<file path="src/rtl/sm4_pkg.sv">
// SM4 constants shared by the key schedule and the cipher core:
// FK/CK tables, the S-box, the key-schedule state encoding and tau.
package sm4_pkg;

  typedef enum logic [1:0] {
    ST_IDLE   = 2'd0,
    ST_EXPAND = 2'd1,
    ST_STREAM = 2'd2
  } sm4_ks_state_e;

  localparam logic [31:0] FK [4] = '{
    32'hA3B1BAC6, 32'h56AA3350, 32'h677D9197, 32'hB27022DC
  };

  localparam logic [31:0] CK [32] = '{
    32'h00070e15, 32'h1c232a31, 32'h383f464d, 32'h545b6269,
    32'h70777e85, 32'h8c939aa1, 32'ha8afb6bd, 32'hc4cbd2d9,
    32'he0e7eef5, 32'hfc030a11, 32'h181f262d, 32'h343b4249,
    32'h50575e65, 32'h6c737a81, 32'h888f969d, 32'ha4abb2b9,
    32'hc0c7ced5, 32'hdce3eaf1, 32'hf8ff060d, 32'h141b2229,
    32'h30373e45, 32'h4c535a61, 32'h686f767d, 32'h848b9299,
    32'ha0a7aeb5, 32'hbcc3cad1, 32'hd8dfe6ed, 32'hf4fb0209,
    32'h10171e25, 32'h2c333a41, 32'h484f565d, 32'h646b7279
  };

  localparam logic [7:0] SBOX [256] = '{
    8'hd6, 8'h90, 8'he9, 8'hfe, 8'hcc, 8'he1, 8'h3d, 8'hb7, 8'h16, 8'hb6, 8'h14, 8'hc2, 8'h28, 8'hfb, 8'h2c, 8'h05,
    8'h2b, 8'h67, 8'h9a, 8'h76, 8'h2a, 8'hbe, 8'h04, 8'hc3, 8'haa, 8'h44, 8'h13, 8'h26, 8'h49, 8'h86, 8'h06, 8'h99,
    8'h9c, 8'h42, 8'h50, 8'hf4, 8'h91, 8'hef, 8'h98, 8'h7a, 8'h33, 8'h54, 8'h0b, 8'h43, 8'hed, 8'hcf, 8'hac, 8'h62,
    8'he4, 8'hb3, 8'h1c, 8'ha9, 8'hc9, 8'h08, 8'he8, 8'h95, 8'h80, 8'hdf, 8'h94, 8'hfa, 8'h75, 8'h8f, 8'h3f, 8'ha6,
    8'h47, 8'h07, 8'ha7, 8'hfc, 8'hf3, 8'h73, 8'h17, 8'hba, 8'h83, 8'h59, 8'h3c, 8'h19, 8'he6, 8'h85, 8'h4f, 8'ha8,
    8'h68, 8'h6b, 8'h81, 8'hb2, 8'h71, 8'h64, 8'hda, 8'h8b, 8'hf8, 8'heb, 8'h0f, 8'h4b, 8'h70, 8'h56, 8'h9d, 8'h35,
    8'h1e, 8'h24, 8'h0e, 8'h5e, 8'h63, 8'h58, 8'hd1, 8'ha2, 8'h25, 8'h22, 8'h7c, 8'h3b, 8'h01, 8'h21, 8'h78, 8'h87,
    8'hd4, 8'h00, 8'h46, 8'h57, 8'h9f, 8'hd3, 8'h27, 8'h52, 8'h4c, 8'h36, 8'h02, 8'he7, 8'ha0, 8'hc4, 8'hc8, 8'h9e,
    8'hea, 8'hbf, 8'h8a, 8'hd2, 8'h40, 8'hc7, 8'h38, 8'hb5, 8'ha3, 8'hf7, 8'hf2, 8'hce, 8'hf9, 8'h61, 8'h15, 8'ha1,
    8'he0, 8'hae, 8'h5d, 8'ha4, 8'h9b, 8'h34, 8'h1a, 8'h55, 8'had, 8'h93, 8'h32, 8'h30, 8'hf5, 8'h8c, 8'hb1, 8'he3,
    8'h1d, 8'hf6, 8'he2, 8'h2e, 8'h82, 8'h66, 8'hca, 8'h60, 8'hc0, 8'h29, 8'h23, 8'hab, 8'h0d, 8'h53, 8'h4e, 8'h6f,
    8'hd5, 8'hdb, 8'h37, 8'h45, 8'hde, 8'hfd, 8'h8e, 8'h2f, 8'h03, 8'hff, 8'h6a, 8'h72, 8'h6d, 8'h6c, 8'h5b, 8'h51,
    8'h8d, 8'h1b, 8'haf, 8'h92, 8'hbb, 8'hdd, 8'hbc, 8'h7f, 8'h11, 8'hd9, 8'h5c, 8'h41, 8'h1f, 8'h10, 8'h5a, 8'hd8,
    8'h0a, 8'hc1, 8'h31, 8'h88, 8'ha5, 8'hcd, 8'h7b, 8'hbd, 8'h2d, 8'h74, 8'hd0, 8'h12, 8'hb8, 8'he5, 8'hb4, 8'hb0,
    8'h89, 8'h69, 8'h97, 8'h4a, 8'h0c, 8'h96, 8'h77, 8'h7e, 8'h65, 8'hb9, 8'hf1, 8'h09, 8'hc5, 8'h6e, 8'hc6, 8'h84,
    8'h18, 8'hf0, 8'h7d, 8'hec, 8'h3a, 8'hdc, 8'h4d, 8'h20, 8'h79, 8'hee, 8'h5f, 8'h3e, 8'hd7, 8'hcb, 8'h39, 8'h48
  };

  function automatic logic [31:0] sm4_tau(input logic [31:0] a);
    return {SBOX[a[31:24]], SBOX[a[23:16]], SBOX[a[15:8]], SBOX[a[7:0]]};
  endfunction

endpackage

</file>
<file path="src/rtl/sm4_key_round.sv">
// One combinational SM4 key-expansion round: rk = K0 ^ L'(tau(K1^K2^K3^CK)).
module sm4_key_round
  import sm4_pkg::*;
(
  input  logic [127:0] i_k,
  input  logic [31:0]  i_ck,
  output logic [31:0]  o_rk
);

  logic [31:0] w_a;
  logic [31:0] w_b;
  logic [31:0] w_t;

  assign w_a  = i_k[95:64] ^ i_k[63:32] ^ i_k[31:0] ^ i_ck;
  assign w_b  = sm4_tau(w_a);
  assign w_t  = w_b ^ {w_b[18:0], w_b[31:19]} ^ {w_b[8:0], w_b[31:9]};
  assign o_rk = i_k[127:96] ^ w_t;

endmodule

</file>
<file path="src/rtl/sm4_key_sched.sv">
// SM4 round-key scheduler: expands MK into a 32-entry round-key cache
// (NRK rounds per clock) and streams it in encrypt or decrypt order.
module sm4_key_sched
  import sm4_pkg::*;
#(
  parameter int NRK = 1
) (
  input  logic         clk_sys,
  input  logic         sys_rst_n,
  input  logic         sm4_start,
  input  logic         sm4_mode,
  input  logic [127:0] sm4_key_in,
  input  logic         sm4_key_in_vld,
  output logic [31:0]  key2core_rkey,
  output logic         key2core_rkey_vld,
  input  logic         key2core_rkey_rdy,
  output logic [4:0]   key2core_rkey_idx,
  output logic         key2core_rkey_last,
  output logic         key_busy,
  output logic         key_cache_vld,
  output logic         key_err
);

  if (NRK != 1 && NRK != 2 && NRK != 4 && NRK != 8) begin : g_bad_nrk
    $error("sm4_key_sched: NRK must be 1, 2, 4 or 8");
  end

  localparam logic [4:0] RND_STEP = 5'(NRK);
  localparam logic [4:0] LAST_RND = 5'(32 - NRK);

  sm4_ks_state_e r_state;
  sm4_ks_state_e w_next;

  logic [127:0] r_k;
  logic [4:0]   r_rnd;
  logic         r_mode;
  logic         r_pend;
  logic         r_cache;
  logic         r_err;
  logic         r_vld;
  logic         r_last;
  logic [31:0]  r_rkey;
  logic [4:0]   r_idx;
  logic [4:0]   r_beat;
  logic [31:0]  r_rf [32];

  logic [127:0] w_st [NRK+1];
  logic [31:0]  w_rk [NRK];

  logic       w_idle;
  logic       w_exp;
  logic       w_strm;
  logic       w_load;
  logic       w_replay;
  logic       w_err;
  logic       w_exp_done;
  logic       w_enter;
  logic       w_enter_dec;
  logic       w_xfer;
  logic [4:0] w_idx_nxt;

  // Rounds chained combinationally; each stage shifts in its new K word.
  assign w_st[0] = r_k;
  for (genvar g = 0; g < NRK; g++) begin : g_round
    sm4_key_round u_round (
      .i_k  (w_st[g]),
      .i_ck (CK[r_rnd + 5'(g)]),
      .o_rk (w_rk[g])
    );
    assign w_st[g+1] = {w_st[g][95:0], w_rk[g]};
  end

  assign w_idle      = (r_state == ST_IDLE);
  assign w_exp       = (r_state == ST_EXPAND);
  assign w_strm      = (r_state == ST_STREAM);
  assign w_load      = w_idle & sm4_key_in_vld;
  assign w_replay    = w_idle & sm4_start & ~sm4_key_in_vld & r_cache;
  assign w_err       = (~w_idle & (sm4_start | sm4_key_in_vld)) |
                       (w_idle & sm4_start & ~sm4_key_in_vld & ~r_cache);
  assign w_exp_done  = w_exp & (r_rnd == LAST_RND);
  assign w_enter     = w_replay | (w_exp_done & r_pend);
  assign w_enter_dec = w_replay ? sm4_mode : r_mode;
  assign w_xfer      = r_vld & key2core_rkey_rdy;
  assign w_idx_nxt   = r_mode ? (r_idx - 5'd1) : (r_idx + 5'd1);

  always_comb begin
    w_next = r_state;
    unique case (r_state)
      ST_IDLE: begin
        if (w_load)        w_next = ST_EXPAND;
        else if (w_replay) w_next = ST_STREAM;
      end
      ST_EXPAND: begin
        if (w_exp_done) w_next = r_pend ? ST_STREAM : ST_IDLE;
      end
      ST_STREAM: begin
        if (w_xfer && r_last) w_next = ST_IDLE;
      end
      default: w_next = ST_IDLE;
    endcase
  end

  always_ff @(posedge clk_sys or negedge sys_rst_n) begin
    if (!sys_rst_n) r_state <= ST_IDLE;
    else            r_state <= w_next;
  end

  always_ff @(posedge clk_sys or negedge sys_rst_n) begin
    if (!sys_rst_n) begin
      r_k     <= '0;
      r_rnd   <= '0;
      r_mode  <= 1'b0;
      r_pend  <= 1'b0;
      r_cache <= 1'b0;
      r_err   <= 1'b0;
      r_vld   <= 1'b0;
      r_last  <= 1'b0;
      r_rkey  <= '0;
      r_idx   <= '0;
      r_beat  <= '0;
    end else begin
      r_err <= w_err;
      if (w_load) begin
        r_k     <= sm4_key_in ^ {FK[0], FK[1], FK[2], FK[3]};
        r_rnd   <= '0;
        r_mode  <= sm4_mode;
        r_pend  <= sm4_start;
        r_cache <= 1'b0;
      end else if (w_exp) begin
        r_k   <= w_st[NRK];
        r_rnd <= r_rnd + RND_STEP;
        if (w_exp_done) begin
          r_cache <= 1'b1;
          r_pend  <= 1'b0;
        end
      end else if (w_replay) begin
        r_mode <= sm4_mode;
      end
      // Stream entry spends one cycle fetching the first key from the cache.
      if (w_enter) begin
        r_idx  <= w_enter_dec ? 5'd31 : 5'd0;
        r_beat <= '0;
        r_vld  <= 1'b0;
        r_last <= 1'b0;
      end else if (w_strm) begin
        if (!r_vld) begin
          r_vld  <= 1'b1;
          r_rkey <= r_rf[r_idx];
        end else if (w_xfer) begin
          if (r_last) begin
            r_vld  <= 1'b0;
            r_last <= 1'b0;
            r_rkey <= '0;
            r_idx  <= '0;
          end else begin
            r_idx  <= w_idx_nxt;
            r_rkey <= r_rf[w_idx_nxt];
            r_beat <= r_beat + 5'd1;
            r_last <= (r_beat == 5'd30);
          end
        end
      end
    end
  end

  always_ff @(posedge clk_sys) begin
    if (w_exp) begin
      for (int unsigned j = 0; j < NRK; j++) begin
        r_rf[r_rnd + 5'(j)] <= w_rk[j];
      end
    end
  end

  assign key2core_rkey      = r_rkey;
  assign key2core_rkey_vld  = r_vld;
  assign key2core_rkey_idx  = r_idx;
  assign key2core_rkey_last = r_last;
  assign key_busy           = ~w_idle;
  assign key_cache_vld      = r_cache;
  assign key_err            = r_err;

endmodule

</file>
<file path="config.mk">
export PLATFORM = asap7
export DESIGN_NAME = sm4_key_sched
export DESIGN_NICKNAME = d
export VERILOG_FILES = /design/src/rtl/sm4_pkg.sv /design/src/rtl/sm4_key_round.sv /design/src/rtl/sm4_key_sched.sv
export SDC_FILE = /design/constraint.sdc
export NUM_CORES = 2
export LEC_CHECK = 0
export BUFFER_PORTS_ARGS = -buffer_cell BUFx2_ASAP7_75t_R
export CORE_AREA = 2 2 44.1 75.8
export CORNER = TC
export CTS_BUF_LIST = BUFx4_ASAP7_75t_R
export DETAILED_ROUTE_END_ITERATION = 16
export DIE_AREA = 0 0 46.1 77.8
export GPL_TIMING_DRIVEN = 0
export PLACE_DENSITY = 0.66
export SYNTH_ARGS = -nofsm -noshare
export SYNTH_HDL_FRONTEND = slang
export SYNTH_HIERARCHICAL = 1
export SYNTH_MINIMUM_KEEP_SIZE = 0
export SYNTH_SLANG_ARGS = --single-unit
</file>
<file path="constraint.sdc">
# times in ps, capacitances in fF
create_clock -name clk_sys -period 705 [get_ports clk_sys]
set_clock_uncertainty 10 [all_clocks]
set_input_delay 0 -clock clk_sys [delete_from_list [all_inputs] [get_ports clk_sys]]
set_output_delay 0 -clock clk_sys [all_outputs]
set_load 2 [all_outputs]
</file>
==> results.toml <==
[floorplanning]
io_pins = 176
dieArea_sq_um = 3590
initial_utilization = 0.399
die_w_microns = 46.1
num_rows = 272
die_y_microns = 77.8
core_area_sq_um = 3090

[cells_and_area]
drive_above_1_share = 0.397
areaGrowthSynthToFinish_pct = 14.4
utilization = 0.457
layout_commonest_cell = "BUFx2"
diodes = 0
finalInstanceArea_sq_um = 1410
final_nets = 12500
final_cell_mix = "2270 x BUFx2, 1902 x AO21x1, 1082 x NOR2x1"

[global_route]
first_global_vias = 110000
grt.overflow.total = 0
grt_first_pass_wirelength_mm = 87.6
grt_start_max_net_pins = 69
grt_use_total = 0.217

[yosys]
yosysTopAreaCellShare = 0.242
ys_seq_area_frac = 0.299
ys_warn_count = 33
synth.avg_cell_area_sq_um = 0.118
netlist_top_cells_area = "DFFHQNx1 24%, AO21x1 14%, NOR2x1 7.7%"
synth_cells = 10400
synth_seq_cells = 1207
synth_area_leader_cell = "DFFHQNx1"
netlist-cell-type-count = 57
syn_area_sq_um = 1230
synth_ff_type = "DFFHQNx1"
ys_async_sr_fraction = 0.152

[worst_hold_path]
hold_path_class = "in -> async"

[worst_setup_path]
cp.arrival_ps = 861
endpoint_kind = "flip-flop"
cp-start-kind = "flip-flop"
crit_chain = "BUFx6f -> INVx2 -> BUFx6f -> BUFx3 -> BUFx2 -> BUFx6f -> FAx1 -> BUFx6f -> BUFx3 -> BUFx2 -> BUFx2 -> OA211x2 -> OR3x1 -> AND4x1 -> OA31x2 -> OA22x2"
critPathKind = "reg -> reg"
worst_path_max_delay_cell = "FAx1"
path_max_fanout = 11
worst-path-buf-inv = 10
crit_family = "buffers and inverters"
critPathRequiredTime_ps = 835
crit_top_cell = "BUFx6f"
max_stage_delay_ps = 73

[clocking]
cts_max_level = 4
clock_sinks = 1207
numCtsBuffers = 203
clkLatencyLatePin_ps = 163
cts_root_buf = "BUFx4"
ctsLongestPathBuffers = 4
cts_tree = "done"
path_clk_slew_ps = 22

[routing]
post_drt_wl_per_cell_microns = 5.22
ant_nets = 0
vias = 130000
via_per_inst = 9.90
remaining_drc_errors = 0
routed_wl_mm = 68.7
wl_m4_mm = 10.5
m3_length_mm = 30.8
drt_iter0_drc = 4861
dr.pass1.iters = 6
wirelength_m2_mm = 13.6

[sta]
fin_ws_ps = -26.0
hold_viol = 0
slew_headroom = 0.338
whs_ps = 16.6
worst_slew_pin_slew_ps = 212
drv_slew = 0
rsz0062_at_grt = "yes"
period_minus_slack_ps = 731
setup_tns_ps = -1489
setup_viol = 281
fmax_ghz = 1.37
timing.final.crit_share = 1.04

[placed_design]
portBuffers = 175
gp_congestion = 0.850
hpwl_mm = 50.5
place_area_sq_um = 1270

[flow_run]
maxCapViolations = 0

[run_status]
status = "complete, but fails checks"
violations = "negative setup slack"
==> stage by stage <==
step,setup slack [ps],std cells
after floorplan,54.8,10600
after global placement,-114,11500
after detailed placement,-115,11500
after CTS,-1.68,13100
after global routing,-2.16,13100
final,-26.0,13100
==> worst min-delay path, delay by kind of cell <==
family	cells	cell delay [ps]
buffers and inverters	13	222
==> layer usage <==
layer | vias to the layer above | global-route usage | share of wire
M4 | 6266 | 0.0917 | 0.15
M5 | 419 | 0.239 | 0.19
M6 | 111 | 0.00100 | 0.0054
M1 | 40000 | - | -
M3 | 17600 | 0.430 | 0.45
M2 | 65700 | 0.309 | 0.20
M7 | - | 0.00940 | 0.0052
==> sequential cells by signal, summed over array words and instances, names as in the netlist <==
| signal | count |
|---|---|
| r_rf | 1024 |
| r_k | 128 |
| key2core_rkey | 32 |
| key2core_rkey_idx | 5 |
| r_beat | 5 |
| r_rnd | 5 |
| r_state | 2 |
| key2core_rkey_last | 1 |
| key2core_rkey_vld | 1 |
| key_cache_vld | 1 |
| key_err | 1 |
| r_mode | 1 |
| r_pend | 1 |
==> path summary, 6_finish.rpt <==
check | cells after the start | end | startpoint | slack, ps
worst min register to register | 2 | r_rf[31][14]$_DFFE_PP_ | r_rf[31][14]$_DFFE_PP_ | 61
min in group clk_sys | 13 | r_k[51]$_DFFE_PN0P_ | sm4_key_in[51] | 21
worst max-delay path | 16 | key2core_rkey[4]$_DFFE_PN0P_ | key2core_rkey_idx[0]$_DFFE_PN0P_ | -26
max in group asynchronous | 14 | key2core_rkey[5]$_DFFE_PN0P_ | sys_rst_n | 474
worst min-delay path | 13 | r_k[41]$_DFFE_PN0P_ | sys_rst_n | 17
worst max register to register | 16 | key2core_rkey[4]$_DFFE_PN0P_ | key2core_rkey_idx[0]$_DFFE_PN0P_ | -26
==> synthesized netlist by cell type (32+ instances only) <==
cell type	number
BUFx6f	33
AO32x1	200
AO21x1	1903
AO222x2	49
AOI211x1	32
AO22x1	43
OA21x2	239
OR3x1	457
XNOR2x2	89
OR4x1	51
OAI22x1	59
OR2x2	77
AOI22x1	68
AND3x1	186
OA22x2	35
XNOR2x1	82
INVx1	694
XOR2x2	80
BUFx2	915
AO221x1	172
AND4x1	122
DFFHQNx1	1024
NOR2x1	1082
NAND2x1	838
OAI21x1	73
AND2x2	515
BUFx3	130
OA211x2	802
DFFASRHQNx1	183
==> kinds of logic (layout without fill, tap and decap cells) <==
logic type / count (synthesis) / after routing / synth area share
simple gates: 3368 / 3368 / 0.243
flops: 1207 / 1207 / 0.299
compound gates: 3784 / 3784 / 0.328
xor+xnor: 263 / 264 / 0.0354
buf+inv: 1797 / 3643 / 0.0942
other cells: 2 / 191 / 0.0000710
fa+ha+maj: 8 / 8 / 0.000911
==> cell type report <==
class                   count  area (sq um)
clock inverters            54          3.37
well taps                 681          19.9
tie cells                 191          8.35
plain buffers            1094          88.7
fillers                 14700          1680
multi-input cells        7424           748
repair buffers           1498           112
clock buffers             296          30.2
inverters                 701          30.9
flip-flops and latches   1207           368
==> what timing repair did <==
action,4_1_cts,5_1_grt
setup buffers,21,14
pin swaps,19,19
setup endpoints to repair,1087,843
cloned,2,2
hold buffers,1282,1
hold endpoints to repair,366,4
Power is not shown: default switching activity piles up to over one toggle a cycle in this logic, so the estimate is an artifact.
